File: src/rtl/keypad_scanner.sv
// keypad_scanner: column-scans a 4x4 hex keypad, debounces every key and
// publishes a 16-bit "key k held" bus plus a one-cycle press event.
// Optional build macro KEYPAD_GHOST_MASK_EN: when defined, frames that contain
// a pressed rectangle (possible ghost key) are dropped at commit.
module keypad_scanner #(
  parameter int SETTLE_CYCLES  = 64,
  parameter int DEBOUNCE_SCANS = 4
) (
  input  logic        clk,
  input  logic        reset,
  output logic [3:0]  col_out,
  input  logic [3:0]  row_in,
  output logic [15:0] keypad_matrix,
  output logic        key_pulse,
  output logic [3:0]  key_code
);

  localparam int SW = (SETTLE_CYCLES > 2) ? $clog2(SETTLE_CYCLES) : 1;
  localparam logic [SW-1:0] SETTLE_LAST = SW'(SETTLE_CYCLES - 2);
  localparam logic [3:0]    DB_LAST     = 4'(DEBOUNCE_SCANS - 1);

  typedef enum logic {DRIVE, SAMPLE} state_t;

  state_t           state_q, state_d;
  logic             run_q, run_d;
  logic [1:0]       col_q, col_d;
  logic [SW-1:0]    settle_q, settle_d;
  logic [3:0]       sync1_q, sync1_d, sync2_q, sync2_d;
  logic [15:0]      raw_q, raw_d;
  logic [15:0]      db_q, db_d;
  logic [15:0][3:0] cnt_q, cnt_d;
  logic             pulse_q, pulse_d;
  logic [3:0]       code_q, code_d;
  logic             commit;
  logic             reject;
  logic [15:0]      rise;

`ifdef KEYPAD_GHOST_MASK_EN
  logic [3:0][3:0]  row_bits;
`endif

  // Physical (row, col) position to hex key index.
  function automatic logic [3:0] key_at(input logic [1:0] r, input logic [1:0] c);
    logic [3:0] k;
    case ({r, c})
      4'h0: k = 4'h1;  4'h1: k = 4'h2;  4'h2: k = 4'h3;  4'h3: k = 4'hC;
      4'h4: k = 4'h4;  4'h5: k = 4'h5;  4'h6: k = 4'h6;  4'h7: k = 4'hD;
      4'h8: k = 4'h7;  4'h9: k = 4'h8;  4'hA: k = 4'h9;  4'hB: k = 4'hE;
      4'hC: k = 4'hA;  4'hD: k = 4'h0;  4'hE: k = 4'hB;  default: k = 4'hF;
    endcase
    return k;
  endfunction

  // Idle (all columns released) until the first cycle out of reset.
  assign col_out       = run_q ? ~(4'b0001 << col_q) : 4'b1111;
  assign keypad_matrix = db_q;
  assign key_pulse     = pulse_q;
  assign key_code      = code_q;

  // Scan FSM: settle on a column, then capture its rows into the raw frame.
  always_comb begin
    state_d  = state_q;
    settle_d = settle_q;
    col_d    = col_q;
    raw_d    = raw_q;
    run_d    = 1'b1;
    sync1_d  = row_in;
    sync2_d  = sync1_q;
    commit   = 1'b0;
    if (run_q) begin
      case (state_q)
        DRIVE: begin
          if (settle_q == SETTLE_LAST) begin
            state_d  = SAMPLE;
            settle_d = '0;
          end else begin
            settle_d = settle_q + 1'b1;
          end
        end
        default: begin
          for (int r = 0; r < 4; r++) raw_d[key_at(2'(r), col_q)] = ~sync2_q[r];
          col_d   = col_q + 1'b1;
          state_d = DRIVE;
          commit  = (col_q == 2'd3);
        end
      endcase
    end
  end

  // Frame commit: per-key debounce counters, toggles and the press event.
  always_comb begin
    db_d    = db_q;
    cnt_d   = cnt_q;
    pulse_d = 1'b0;
    code_d  = code_q;
    reject  = 1'b0;
    rise    = '0;
`ifdef KEYPAD_GHOST_MASK_EN
    row_bits = '0;
    for (int r = 0; r < 4; r++)
      for (int c = 0; c < 4; c++) row_bits[r][c] = raw_d[key_at(2'(r), 2'(c))];
    for (int a = 0; a < 3; a++)
      for (int b = a + 1; b < 4; b++)
        if ($countones(row_bits[a] & row_bits[b]) >= 2) reject = 1'b1;
`endif
    if (commit && !reject) begin
      for (int k = 0; k < 16; k++) begin
        if (raw_d[k] == db_q[k]) begin
          cnt_d[k] = '0;
        end else if (cnt_q[k] == DB_LAST) begin
          db_d[k]  = ~db_q[k];
          cnt_d[k] = '0;
        end else begin
          cnt_d[k] = cnt_q[k] + 1'b1;
        end
      end
      rise = db_d & ~db_q;
      if (|rise) begin
        pulse_d = 1'b1;
        // Descending walk so the lowest rising index is the one kept.
        for (int k = 15; k >= 0; k--) if (rise[k]) code_d = 4'(k);
      end
    end
  end

  // State registers with synchronous active-low clear.
  always_ff @(posedge clk) begin
    if (!reset) begin
      state_q  <= DRIVE;
      run_q    <= 1'b0;
      col_q    <= '0;
      settle_q <= '0;
      sync1_q  <= '0;
      sync2_q  <= '0;
      raw_q    <= '0;
      db_q     <= '0;
      cnt_q    <= '0;
      pulse_q  <= 1'b0;
      code_q   <= '0;
    end else begin
      state_q  <= state_d;
      run_q    <= run_d;
      col_q    <= col_d;
      settle_q <= settle_d;
      sync1_q  <= sync1_d;
      sync2_q  <= sync2_d;
      raw_q    <= raw_d;
      db_q     <= db_d;
      cnt_q    <= cnt_d;
      pulse_q  <= pulse_d;
      code_q   <= code_d;
    end
  end

endmodule

File: config.mk
export PLATFORM = ihp-sg13g2
export DESIGN_NAME = keypad_scanner
export DESIGN_NICKNAME = d
export VERILOG_FILES = /design/src/rtl/keypad_scanner.sv
export SDC_FILE = /design/constraint.sdc
export NUM_CORES = 1
export LEC_CHECK = 0
export BUFFER_PORTS_ARGS = -buffer_cell sg13g2_buf_2
export CORE_UTILIZATION = 35
export CTS_CLUSTER_SIZE = 5
export DETAILED_ROUTE_END_ITERATION = 6
export PLACE_DENSITY = 0.61
export SYNTH_ARGS = -nofsm -noshare
export SYNTH_HDL_FRONTEND = slang
export SYNTH_SLANG_ARGS = --single-unit
File: constraint.sdc
create_clock -name clk -period 1.76 [get_ports clk]
set_input_delay 0.088 -clock clk [delete_from_list [all_inputs] [get_ports clk]]
set_output_delay 0.088 -clock clk [all_outputs]
set_load 0.1 [all_outputs]
# [Word level (Yosys, flattened, before mapping)]
# Cells that the tools add are included.
[totals] input_bits=6 output_inout_bits=25 word_cells=254 regBits=119
[op_classes] eq_ne=36 n_addsub=18 muxes=130 shifts=1 bitwise_logic=24 reduce_logical=11 order_cmp=8
[op_table] op="$mux 4" n=57
[op_table] op="$add 4x1->4 const B" n=16
[op_table] op="$bwmux 16" n=4
[op_table] op="$eq 4x2->1 const B" n=16
[op_table] op="$mux 1" n=58
[op_table] op="$pmux 4 s4" n=3
[op_table] op="$mux 16" n=2
[op_table] op="$not 1->1" n=21
[op_table] op="$lt 4x5->1 const B" n=4
[op_table] op="$and 16x16->16" n=1
[op_table] op="$demux 1 s4" n=4
[op_table] op="$eq 1x1->1" n=16
[op_table] op="$ge 4x1->1 const B" n=4
[op_table] op="$not 16->16" n=1
[op_table] op="$reduce_bool 16->1" n=1
[op_table] op="$reduce_or 16->1" n=1
[op_table] op="$pmux 4 s3" n=1
[op_table] op="$add 6x1->6 const B" n=1
[op_table] op="$eq 6x6->1 const B" n=1
[op_table] op="$mux 6" n=1
[op_table] op="$reduce_and 2->1" n=3
[op_table] op="$eq 2x2->1 const B" n=2
[op_table] op="$logic_and 1x1->1" n=4
[op_table] op="$not 4->4" n=1
[op_table] op="other kinds (5)" n=5

# [Logic depth before layout (Yosys ltp)]
# Gate-level depths: netlist of run 1.
[logic_depth] depth_word=34 ltp_mapped=11

# [Least setup slack after synthesis of run 1]
# OpenSTA, ideal clock, no wires.
[synth_timing] kind="reg-to-reg" from="register col_q[0]" to="register code_q[0], in the netlist key_code[0]" synth_period_minus_slack_ps=1384 arrival_ps=1257 path_slack_ps=376 setup_time_ps=127 stages_incl_launch_ff=11 required_time_ps=1633 path_buffers=3 cell_sequence="dfrbpq_1 > buf_16 > and3_1 > buf_8 > a21oi_1 > o21ai_1 > nand4_1 > o21ai_1 > buf_4 > nand4_1 > o21ai_1"
[synth_via] elab_chain_cells=33 word_cells_on_any_way=111
[synth_rtl] item="start: declaration" line_no="26" text="logic [1:0] col_q, col_d;"
[synth_rtl] item="start signal: assignment" line_no="143" text="col_q <= col_d;"
[synth_rtl] item="$eq 2x2->1 (tied with other cells)" line_no="45, 84"
[synth_rtl] item="$pmux 4 s4" line_no="45" text="case ({r, c})"
[synth_rtl] item="$mux 4" line_no="71" text="case (state_q)"
[synth_rtl] item="$mux 4" line_no="70" text="if (run_q) begin"
[synth_rtl] item="$lt 4x5->1 (not written as such) / $ge 4x1->1 (equally long branches)" line_no="81" text="for (int r = 0; r < 4; r++) raw_d[key_at(2'(r), col_q)] = ~sync2_q[r];"
[synth_rtl] item="$logic_and 1x1->1 (not written as such)" line_no="81"
[synth_rtl] item="$mux 1 (not written as such)" line_no="81"
[synth_rtl] item="$demux 1 s4" line_no="81"
[synth_rtl] item="$bwmux 16 (4 in a row)" line_no="81"
[synth_rtl] item="$mux 16" line_no="71"
[synth_rtl] item="$mux 16" line_no="70"
[synth_rtl] item="$eq 1x1->1" line_no="108" text="if (raw_d[k] == db_q[k]) begin"
[synth_rtl] item="$mux 1" line_no="108"
[synth_rtl] item="$mux 1" line_no="106" text="if (commit && !reject) begin"
[synth_rtl] item="$and 16x16->16" line_no="117" text="rise = db_d & ~db_q;"
[synth_rtl] item="$mux 4 (15 in a row)" line_no="121" text="for (int k = 15; k >= 0; k--) if (rise[k]) code_d = 4'(k);"
[synth_rtl] item="end signal: assignment" line_no="151" text="code_q <= code_d;"
[synth_rtl] item="end: declaration" line_no="33" text="logic [3:0] code_q, code_d;"
# Several ways; a longest one is shown, not always the timed one. The select of a mux whose other input is x is not followed.
# A chain may end at the register's enable or synchronous reset.

# [Final worst setup path of run 1]
[layout_timing] from="register state_q" to="register code_q[0], in the netlist key_code[0]"
[layout_via] elab_chain_cells=21 word_cells_on_any_way=71
[layout_rtl] item="start: declaration" line_no="24" text="state_t state_q, state_d;"
[layout_rtl] item="start signal: assignment" line_no="141" text="state_q <= state_d;"
[layout_rtl] item="$mux 16" line_no="71"
[layout_rtl] item="$mux 16" line_no="70"
[layout_rtl] item="$eq 1x1->1" line_no="108"
[layout_rtl] item="$mux 1" line_no="108"
[layout_rtl] item="$mux 1" line_no="106"
[layout_rtl] item="$and 16x16->16" line_no="117"
[layout_rtl] item="$mux 4 (15 in a row)" line_no="121"
# Several ways; a longest one is shown, not always the timed one. The select of a mux whose other input is x is not followed.

==> summary.md, run 1 <==
| Metric | Value |
|---|---|
| Syn-to-layout area delta | 22.9% |
| Crit path top cell by count | o21ai_1 |
| Nets | 978 |
| Critical path endpoint category | flip-flop |
| Yosys warning count | 1 |
| Top-area cell type share of the netlist area | between 40% and 50% |
| Total number of vias | 5,533 |
| Final Hold Violating Endpoints | 0 |
| Routed length on Metal2 | 10,700 um |
| Unrepaired setup endpoints after global routing | true |
| Status | finished, violations left |
| Cell Rows | 48 |
| Latest clock arrival within the worst-skew pair | 0.38 ns |
| H-tree levels | 5 |
| Root buf cell | buf_8 |
| CTS buffer count | about 50 |
| Most frequently used flop master after synthesis | dfrbpq_1 |
| WP data required | between 2 and 2.5 ns |
| DRT iter0 DRCs | around 290 |
| Ports | 31 |
| Yosys cell types | 37 |
| Maximum buffer depth of the clock tree | 3 |
| FMAX | 0.632 GHz |
| Xor/xnor share of the synthesized area | 2.95% |
| Startpoint types | flip-flop |
| Grt ovf | 0 |
| Period utilization | 90.0% |
| Static Leakage | roughly 1200 nW |
| Compound-Gate Fraction of Synth Area | between 10% and 20% |
| DRC Markers | 0 |
| Clock transition at the registers of the reported paths | 0.02 ns |
| N_taps | 0 |
| Type of the tightest min-delay check | input pin to flip-flop |
| Synth area leader | dfrbpq_1 |
| Die Width | 219 um |
| Slew headroom | 86.9% |
| Share of layout cells above drive strength 1 | 10.1% |
| Crit-path cells | and3_1 > a21oi_1 > o21ai_1 > nand4_1 > o21ai_1 > buf_2 > nand2_2 > o21ai_1 > o21ai_1 |
| Final WL | slightly above 20,000 um |
| Starting Density | 35.5% |
| Syn Inst Count | 758 |
| Delay-heaviest family, CP | compound AO/OA/AOI/OAI gates |
| DRT Pass-1 Iters | 4 |
| Global-route wire length before repair | 32,800 um |
| Ant. Diodes | 0 |
| Mapped Area | 0.0118 mm^2 |
| Top cells by area, synth | dfrbpq_1 (49%), o21ai_1 (5.2%), nor2_1 (5.0%) |
| Max-cap violations | 0 |
| Number of global-route vias before repair | 5,537 |
| Critical path's slowest cell | and3_1 |
| Core area | 0.0332 mm^2 |
| Largest family of logic cells by synthesized area | simple AND/OR/NAND/NOR gates |
| Routed Antenna Nets | 0 |
| Power Dens Cells | 521 mW/mm^2 |
| Metal4 WL post-DR | roughly 400 um |
| Setup violations, final | 0 |
| PortBufs | 30 |
| WL Metal3 | 9100 um |
| Via-per-instance ratio | 5.65 |
| Die ar. | 0.0478 mm^2 |
| Post-synthesis register bit count | 119 |
| Largest net degree at the start of global routing | 17 |
| Post-synthesis sequential area ratio | 49.4% |
| Crit-path max cell delay | 0.26 ns |
| Gpl congestion | 0.451 |
| Die Ht | 219 um |
| CTS tree | built |
| Post-synthesis mux area share | 1.08% |
| Detail Placement HPWL | 14,800 um |
| Fin Clk Skew | 0.0276 ns |
| Critical Path AT | 1.84 ns |
| Max-fanout violation count | 1 |
| Final slew viol count | 0 |
| Post-Syn Area per Cell | 15.6 um^2 |
| Fin util | between 40% and 50% |
| Worst VDD drop | about 17 mV |
| Simple-Gate Fraction of Synth Area | 27.3% |
| Initial antenna violation count | 0 |
| Total GRT Usage | 5.76% |
| WS Path Type | flip-flop to flip-flop |
| Final min period | 1.58 ns |
| Slew @ Worst Pin | 0.330 ns |
| Worst Path Buf+Inv | 1 |
| Violated checks | fanout limit |
| Largest fanout on the critical path | 7 |
| Clock sinks | 119 |
| DR WL/cell | 20.6 um |
| Total Power | roughly 0.0075 W |
| Flop2flop setup slack | 0.18 ns |
## state kept, by name, summed over array words and instances, names as in the netlist
register	flops
state_q	1
cnt_q	64
raw_q	16
key_code	4
col_q	2
run_q	1
settle_q	6
sync1_q	4
key_pulse	1
sync2_q	4
keypad_matrix	16
## cells in the final DEF, fill, tap and decap left out, types with 2 or more instances in the layout
cell type	instances
a21oi_1	62
buf_1	50
inv_1	42
dlygate4sd3_1	5
nor2b_1	37
nand4_1	14
a21oi_2	3
mux2_1	7
nand2_1	44
nor2_1	80
nand3_1	22
a21o_1	3
xor2_1	6
a22oi_1	29
buf_2	35
nor4_1	34
nor3_1	39
nand2_2	2
or4_1	5
o21ai_1	67
dfrbpq_1	119
and3_1	5
or2_1	11
and2_1	46
buf_8	33
xnor2_1	18
tiehi	119
nand2b_1	14
nor2_2	3
buf_16	16
## worst reg2reg max path, delay by kind of cell (launching register included)
family	cells	stage delay, ns
and+or+nand+nor	3	0.51
AOI/OAI and AO/OA	5	0.57
DFF	1	0.25
buffers and inverters	1	0.14
## metal layers
| metal | track usage [%] | vias to the layer above | part of all wire [%] |
|---|---|---|---|
| Metal5 | 0 | - | 0.064 |
| Metal4 | 0 | 4 | 2.0 |
| Metal3 | 9.51 | 78 | 45 |
| Metal2 | 14.0 | 2421 | 53 |
| Metal1 | - | 3030 | - |
## report_power, final
part	switching [W]	internal [W]
clock network	0.00105	0.00270
logic	0.0000698	0.0000249
registers	0.0000104	0.00368
## final timing paths
kind / endpoint / cells after the start / from
max: key_code[0] / 9 / state_q
min: run_q / 2 / reset
max reg2reg: key_code[0] / 9 / state_q
min reg2reg: sync2_q[1] / 1 / sync1_q[1]
## cells in the mapped netlist, types with 18 or more instances
master / count
nand2_1: 44
o21ai_1: 67
nor3_1: 39
and2_1: 46
a21oi_1: 62
inv_1: 33
nor4_1: 34
a22oi_1: 29
xnor2_1: 18
buf_1: 35
dfrbpq_1: 119
nand3_1: 22
nor2b_1: 37
nor2_1: 81
## stage by stage
step,hold WS [ns],instances,cell area [um^2],TNS (ns),setup slack (ns)
6_report,0.229,979,14500,0,0.176
4_1_cts,0.215,972,14400,0,0.0557
2_1_floorplan,0.120,876,12700,0,0.376
3_3_place_gp,0.243,909,12800,0,0.145
3_5_place_dp,0.244,909,12800,0,0.0627
5_1_grt,0.184,979,14500,-0.0170,-0.0109
## cells by family after synthesis
group | after synthesis
compound gates | 165
xor+xnor | 24
buf+inv | 80
flops | 119
mux | 7
other cells | 1
simple gates | 362
## area by class of cell
| class | instances | area (um^2) |
|---|---|---|
| Multi-Input combinational cell | 558 | 5280 |
| Clock buffer | 49 | 1500 |
| Tie cell | 119 | 864 |
| Clock inverter | 9 | 49.0 |
| Inverter | 34 | 187 |
| Timing Repair Buffer | 91 | 777 |
| Fill cell | 2040 | 18700 |
| Sequential cell | 119 | 5830 |
## repair_timing
item,4_1_cts,5_1_grt
endpoints found under the setup margin,0,15
hold buffers,5,0
endpoints found under the hold margin,6,0
setup buffers,0,7
resized for setup,0,6
Note: power is estimated with default switching activity, not from simulation.
==> inputs of run 2 (changes only) <==
--- a/config.mk
+++ b/config.mk
@@ -5,11 +5,12 @@
 export SDC_FILE = /design/constraint.sdc
 export NUM_CORES = 1
 export LEC_CHECK = 0
+export ABC_AREA = 1
 export BUFFER_PORTS_ARGS = -buffer_cell sg13g2_buf_2
 export CORE_UTILIZATION = 35
 export CTS_CLUSTER_SIZE = 5
 export DETAILED_ROUTE_END_ITERATION = 6
-export PLACE_DENSITY = 0.61
+export PLACE_DENSITY = 0.62
 export SYNTH_ARGS = -nofsm -noshare
 export SYNTH_HDL_FRONTEND = slang
 export SYNTH_SLANG_ARGS = --single-unit
==> run 2 against run 1 <==
  * The run still ends with fanout limit unresolved
  * Synthesized cell count fell by 8.2%
  * Die area fell by 6.4%
  * Non-clock buffer count up 2
  * Area after synthesis down 7.6%
  * Worst setup slack lost 0.0056 ns
  * Sequential power hardly changed
  * Core utilization rose by 1.7 points
  * Clock skew down 0.022 ns
  * First-iteration DRC count fell by 28%
  * Via count shrank 10%
  * Critical path type unchanged
==> summary.md, run 2 <==
| Metric | Value |
|---|---|
| Die Width | 211 um |
| Crit-path max cell delay | around 0.21 ns |
| Setup ws final | 0.171 ns |
| Static Leakage | around 1100 nW |
| Setup violations, final | 0 |
| Routed Antenna Nets | 0 |
| Syn-to-layout area delta | 27.6% |
| Critical path endpoint category | flip-flop |
| Post-layout instance area | 0.0139 mm^2 |
| Synth area leader | dfrbpq_1 |
| DRC Markers | 0 |
| Starting Density | 35.6% |
| Syn Inst Count | slightly below 700 |
| Critical path's slowest cell | dfrbpq_1 |
| Initial antenna violation count | 0 |
| Cell Count Post-Placement | between 800 and 900 |
| Largest fanout on the critical path | 6 |
| Post-synthesis register bit count | 119 |
| Delay-heaviest family, CP | simple AND/OR/NAND/NOR gates |
| Max reg flops | 64 |
| Logic gate share of total power | 1.2% |
| Ant. Diodes | 0 |
| Startpoint types | flip-flop |
| CTS tree | built |
| DR WL/cell | 19.7 um |
| Final Hold Violating Endpoints | 0 |
| Via-per-instance ratio | 5.27 |
| H-tree levels | 5 |
| Crit-path cells | nand2_2 > nor2_2 > buf_1 > nand2_1 > nand3_1 > nor2b_1 > nand2_1 > nand2_2 > nand2_1 > nand2_1 > nand2_1 > nand2_1 > nand2_1 > nand2_1 > nand2_1 > nand2_1 > nand2_1 > nand2_1 > nand2_1 > nand2_1 > a21oi_1 |
| DRT Pass-1 Iters | 4 |
| Sw Share | between 15 and 20% |
| Cell Rows | 46 |
| Top cells by area, synth | dfrbpq_1 (53%), nor2_1 (6.2%), a21oi_1 (5.4%) |
| Most frequently used flop master after synthesis | dfrbpq_1 |
| Dpl cell area | ~0.012 mm^2 |
| Fin Hold WS | around 0.25 ns |
| DP Worst Slack | 0.0810 ns |
| Post-Layout Cell Count | 941 |
| Total number of vias | around 5,000 |
| Period utilization | 90.3% |
| Synth cell count leaders | dfrbpq_1 (119), nor2_1 (93), nand2_1 (67), a21oi_1 (65), inv_1 (55) |
| Hold wc startpoint | row_in[3] |
| FMAX | 0.629 GHz |
| Final slew viol count | 0 |
| Gpl congestion | approximately 0.46 |
| Detail Placement HPWL | 13,800 um |
| Clock sinks | 119 |
| Total GRT Usage | 5.84% |
| Fin Clk Skew | 0.00515 ns |
| P_sw | 0.00115 W |
| Mapped Area | 0.0109 mm^2 |
| WS Path Type | flip-flop to flip-flop |
| Global-route wire length before repair | 30,300 um |
| Maximum buffer depth of the clock tree | 3 |
| Clock group share of total power | 50.0% |
| Type of the tightest min-delay check | input pin to flip-flop |
| Yosys cell types | 31 |
| Flop2flop setup slack | approximately 0.17 ns |
| Reg2Reg Depth | 21 |
| Yosys warning count | 1 |
| Worst Path Buf+Inv | 1 |
| Die ar. | 0.0447 mm^2 |
| Post-Syn Area per Cell | 15.7 um^2 |
| Root buf cell | buf_8 |
| PortBufs | 30 |
| Reg-to-Reg Start | state_q |
| Worst VDD drop | 13.8 mV |
| WHS Path Cells | 4 |
| Latest clock arrival within the worst-skew pair | 0.37 ns |
| Slew headroom | 89.8% |
| Number of global-route vias before repair | between 4,000 and 5,000 |
| Largest reg by FF count | cnt_q |
| Cell with the most instances after synthesis | dfrbpq_1 |
| N_taps | 0 |
| Sequential power share | 48.8% |
| Core area | 0.0306 mm^2 |
| FILL cells | ~1,800 |
| Ports | 31 |
| Final min period | 1.59 ns |
| Nets | 940 |
| Critical R2R Capture | key_code[0] |
| Fin util | 45.4% |
| Slew @ Worst Pin | 0.257 ns |
| WHS Endpoint | sync1_q[3] |
| CTS buffer count | 49 |
| Max-fanout violation count | 1 |
| Share of layout cells above drive strength 1 | 11.4% |
| Max-cap violations | 0 |
| Top-area cell type share of the netlist area | 53.5% |
| Clock transition at the registers of the reported paths | 0.02 ns |
| Violated checks | fanout limit |
| Largest net degree at the start of global routing | 17 |
| Most frequent cells in the layout | tiehi (119), dfrbpq_1 (117), nor2_1 (93) |
| Die Ht | 211 um |
| DRT iter0 DRCs | 212 |
| Crit path top cell by count | nand2_1 |
| Grt ovf | 0 |
| Critical Path AT | 1.83 ns |
| Power Dens Cells | 543 mW/mm^2 |
| Final WL | 18,600 um |
| Int Pwr | 0.00640 W |
| Status | finished, violations left |
| Most common cell after layout, fill and taps aside | tiehi |
| WP data required | around 2.0 ns |
| Post-synthesis sequential area ratio | roughly 53% |
run 2: changes by cell type after synthesis, moves of 13 or more:
cell      change
o21ai_1      -25
and2_1       -14
nor4_1       -17
buf_1        -14
and3_1       +14
nand2_1      +23
a22oi_1      -25
nor2b_1      -20
nand3b_1     +13
inv_1        +22
nor3_1       +15
nand2b_1     -13
run 2: power by group through the flow:
stage / combinational, W / clock (W) / sequential (W)
floorplan: 0.0000622 / 0 / 0.00371
global placement: 0.0000831 / 0 / 0.00372
detailed placement: 0.0000826 / 0 / 0.00372
CTS: 0.0000895 / 0.00382 / 0.00369
global route: 0.000107 / 0.00398 / 0.00369
finish: 0.0000918 / 0.00377 / 0.00369
run 2: tightest hold or removal path, cell delays in order:
cell,delay [ns]
dlygate4sd3_1,0.36
buf_2,0.07
nand2_1,0.03
inv_1,0.02
run 2: layer usage:
layer   wire length, um  track usage (%)  vias up
Metal5                0                0        -
Metal1                -                -     2788
Metal4              201                0        0
Metal3             8350             9.66       45
Metal2            10000             14.1     2129
run 2: stage by stage:
stage / total power (W) / TNS [ns]
6_report: 0.00755 / 0
2_1_floorplan: 0.00377 / -4.86
3_3_place_gp: 0.00380 / 0
4_1_cts: 0.00760 / 0
5_1_grt: 0.00777 / -0.0335
3_5_place_dp: 0.00380 / 0
run 2: worst max-delay path by stage:
| stage | to | cells after the start | from |
|---|---|---|---|
| after floorplan | key_code[1] | 13 | run_q |
| after global placement | key_code[0] | 21 | run_q |
| after detailed placement | key_code[0] | 19 | col_q[0] |
| after CTS | key_code[0] | 18 | run_q |
| after global routing | key_code[0] | 21 | state_q |
| final | key_code[0] | 21 | state_q |
run 2: logic make-up after synthesis:
logic type	count (synthesis)	synth area share (%)
AOI/OAI and AO/OA	113	9.57
buffers and inverters	83	4.91
DFF	119	53.5
other	1	0.0666
xor gates and xnor gates	18	2.40
and+or+nand+nor	362	29.6
run 2: area by class of cell:
cell class | instances | area [um^2] | share of cell area [%]
Tie cell | 119 | 864 | 6.21
Sequential cell | 119 | 5830 | 41.9
Clock buffer | 49 | 1500 | 10.8
Multi-Input combinational cell | 493 | 4540 | 32.7
Clock inverter | 9 | 49.0 | 0.352
Timing Repair Buffer | 93 | 784 | 5.63
Inverter | 59 | 336 | 2.41
run 2: what timing repair did:
item,4_1_cts,5_1_grt
setup endpoints to repair,0,6
hold buffers,5,0
resized for setup,0,4
hold endpoints to repair,8,0
setup buffers,0,7
==> inputs of run 3 (changes only) <==
--- a/config.mk
+++ b/config.mk
@@ -7,6 +7,9 @@
 export LEC_CHECK = 0
 export ABC_AREA = 1
 export BUFFER_PORTS_ARGS = -buffer_cell sg13g2_buf_2
+export CAP_MARGIN = 20
+export CORE_ASPECT_RATIO = 1.25
+export CORE_MARGIN = 17
 export CORE_UTILIZATION = 35
 export CTS_CLUSTER_SIZE = 5
 export DETAILED_ROUTE_END_ITERATION = 6
==> run 3 against run 2 <==
  * The flow still finishes with violations (fanout limit)
  * Clock skew up 0.0018 ns
  * Largest power group unchanged
  * Critical endpoint is now key_code[2]
  * Cell count up 0.43%
  * Worst setup slack worse by 0.043 ns
  * Die area down 0.78%
  * Final area up 0.21%
  * Routed wire length about the same
  * Highest routed layer unchanged
  * Sequential share of layout area down 0.074 points
  * Core utilization up 0.51 points
  * Combinational power up 0.7%
  * Sequential cell count unchanged
==> summary.md, run 3 (synthesis results as in run 2) <==
| Metric | Value |
|---|---|
| Status | finished, violations left |
| Violated checks | fanout limit |
| Critical path endpoint category | flip-flop |
| DRT iter0 DRCs | around 190 |
| Setup violations, final | 0 |
| Reg-to-Reg Start | col_q[1] |
| PortBufs | 30 |
| Fin util | 45.9% |
| Total number of vias | 4,931 |
| Unrepaired setup endpoints after global routing | true |
| Starting Density | a little over a third |
| CTS tree | built |
| DR WL/cell | 19.6 um |
| Routed length on Metal2 | 10,500 um |
| Global-route wire length before repair | around 30,000 um |
| Final slew viol count | 0 |
| DP Worst Slack | 0.0859 ns |
| Total GRT Usage | approximately 5.7% |
| Final min period | 1.63 ns |
| Clock transition at the registers of the reported paths | 0.02 ns |
| Die ar. | 0.0444 mm^2 |
| Setup TNS | 0 ns |
| DRC Markers | 0 |
| Core area | 0.0304 mm^2 |
| CTS buffer count | 49 |
| WS Path Type | flip-flop to flip-flop |
| Gpl congestion | 0.455 |
| FMAX | just over 0.6 GHz |
| Ant. Diodes | 0 |
| WP data required | 1.99 ns |
| Nets | 943 |
| Cell Rows | 51 |
| Critical Path AT | 1.87 ns |
| Startpoint types | flip-flop |
| Fin Clk Skew | 0.00694 ns |
| N_taps | 0 |
| Max reg flops | between 60 and 70 |
| Dpl cell area | 0.0122 mm^2 |
| H-tree levels | 5 |
| Maximum buffer depth of the clock tree | 3 |
| Most common cell after layout, fill and taps aside | tiehi |
| Ports | 31 |
| Root buf cell | buf_8 |
| Post-layout instance area | about 0.014 mm^2 |
| DRT Pass-1 Iters | 4 |
| Max-fanout violation count | 1 |
| Number of global-route vias before repair | 5,020 |
| Final WL | 18,600 um |
| Max-cap violations | 0 |
| Worst setup path start | col_q[1] |
| Period utilization | between 90% and 100% |
| Type of the tightest min-delay check | input pin to flip-flop |
| Worst VDD drop | 5.58 mV |
| Grt ovf | 0 |
| Via-per-instance ratio | between 5 and 6 |
| Detail Placement HPWL | 13,700 um |
| Largest fanout on the critical path | 5 |
| Power Dens Cells | between 500 and 600 mW/mm^2 |
| Static Leakage | 1090 nW |
| Latest clock arrival within the worst-skew pair | 0.37 ns |
| Die Ht | about 230 um |
| Largest reg by FF count | cnt_q |
| Die Width | 192 um |
| Largest net degree at the start of global routing | 17 |
| Routed Antenna Nets | 0 |
| Slew headroom | 89.9% |
| Slew @ Worst Pin | approximately 0.25 ns |
| Clock sinks | ~120 |
| Most frequent cells in the layout | tiehi (119), dfrbpq_1 (116), nor2_1 (93) |
| Share of layout cells above drive strength 1 | 11.3% |
| Syn-to-layout area delta | 27.9% |
| Setup ws final | between 0.1 and 0.15 ns |
| Initial antenna violation count | 0 |
| Final Hold Violating Endpoints | 0 |
| Metal4 WL post-DR | 144 um |
| Hold wc startpoint | row_in[0] |
| WL Metal3 | between 7000 and 8000 um |
## run 3: path summary, 6_finish.rpt
kind,to,slack (ns),cells past startpoint
setup / recovery,key_code[2],0.13,14
hold / removal,sync1_q[0],0.25,4
setup reg to reg,key_code[2],0.13,14
hold reg to reg,sync2_q[0],0.25,2
## run 3: timing repair
action	4_1_cts	5_1_grt
resized for setup	0	5
hold buffers	5	0
setup buffers	0	13
endpoints found under the setup margin	0	6
hold endpoints to repair	8	0
## run 3: area by class of cell
type                            count  area [um^2]
Fill cell                        1853        16400
Sequential cell                   119         5840
Multi-Input combinational cell    493         4540
Clock buffer                       50         1510
Tie cell                          119          864
Timing Repair Buffer               96          804
Inverter                           59          336
Clock inverter                      9         49.0
## run 3: metal layers
metal   track usage [%]  share of wire (%)  vias to the layer above
Metal5                0                  0                        -
Metal4                0               0.78                        0
Metal3             8.92                 43                       37
Metal2             14.6                 57                     2093
Metal1                -                  -                     2801
## run 3: stage by stage
stage / power [W] / hold WS [ns] / std cells
after floorplan: 0.00377 / 0.120 / 814
after global placement: 0.00380 / 0.238 / 868
after detailed placement: 0.00380 / 0.240 / 868
after CTS: 0.00759 / 0.228 / 932
after global routing: 0.00776 / 0.228 / 945
final: 0.00754 / 0.245 / 945
## run 3: worst max-delay path, stage by stage (launching register included)
cell	delay (ns)
dfrbpq_1	0.21
inv_2	0.06
nand3_1	0.11
nor2_2	0.15
buf_1	0.12
nand2_1	0.05
o21ai_1	0.10
nand3b_1	0.15
nand2_2	0.07
nor2_1	0.09
a21o_2	0.14
nand2_2	0.09
inv_4	0.04
nand2_1	0.05
a21oi_1	0.08
## run 3: power breakdown
part / total (W) / switching (W) / internal [W]
logic: 0.0000924 / 0.0000708 / 0.0000216
clock network: 0.00376 / 0.00105 / 0.00271
registers: 0.00369 / 0.00000856 / 0.00368
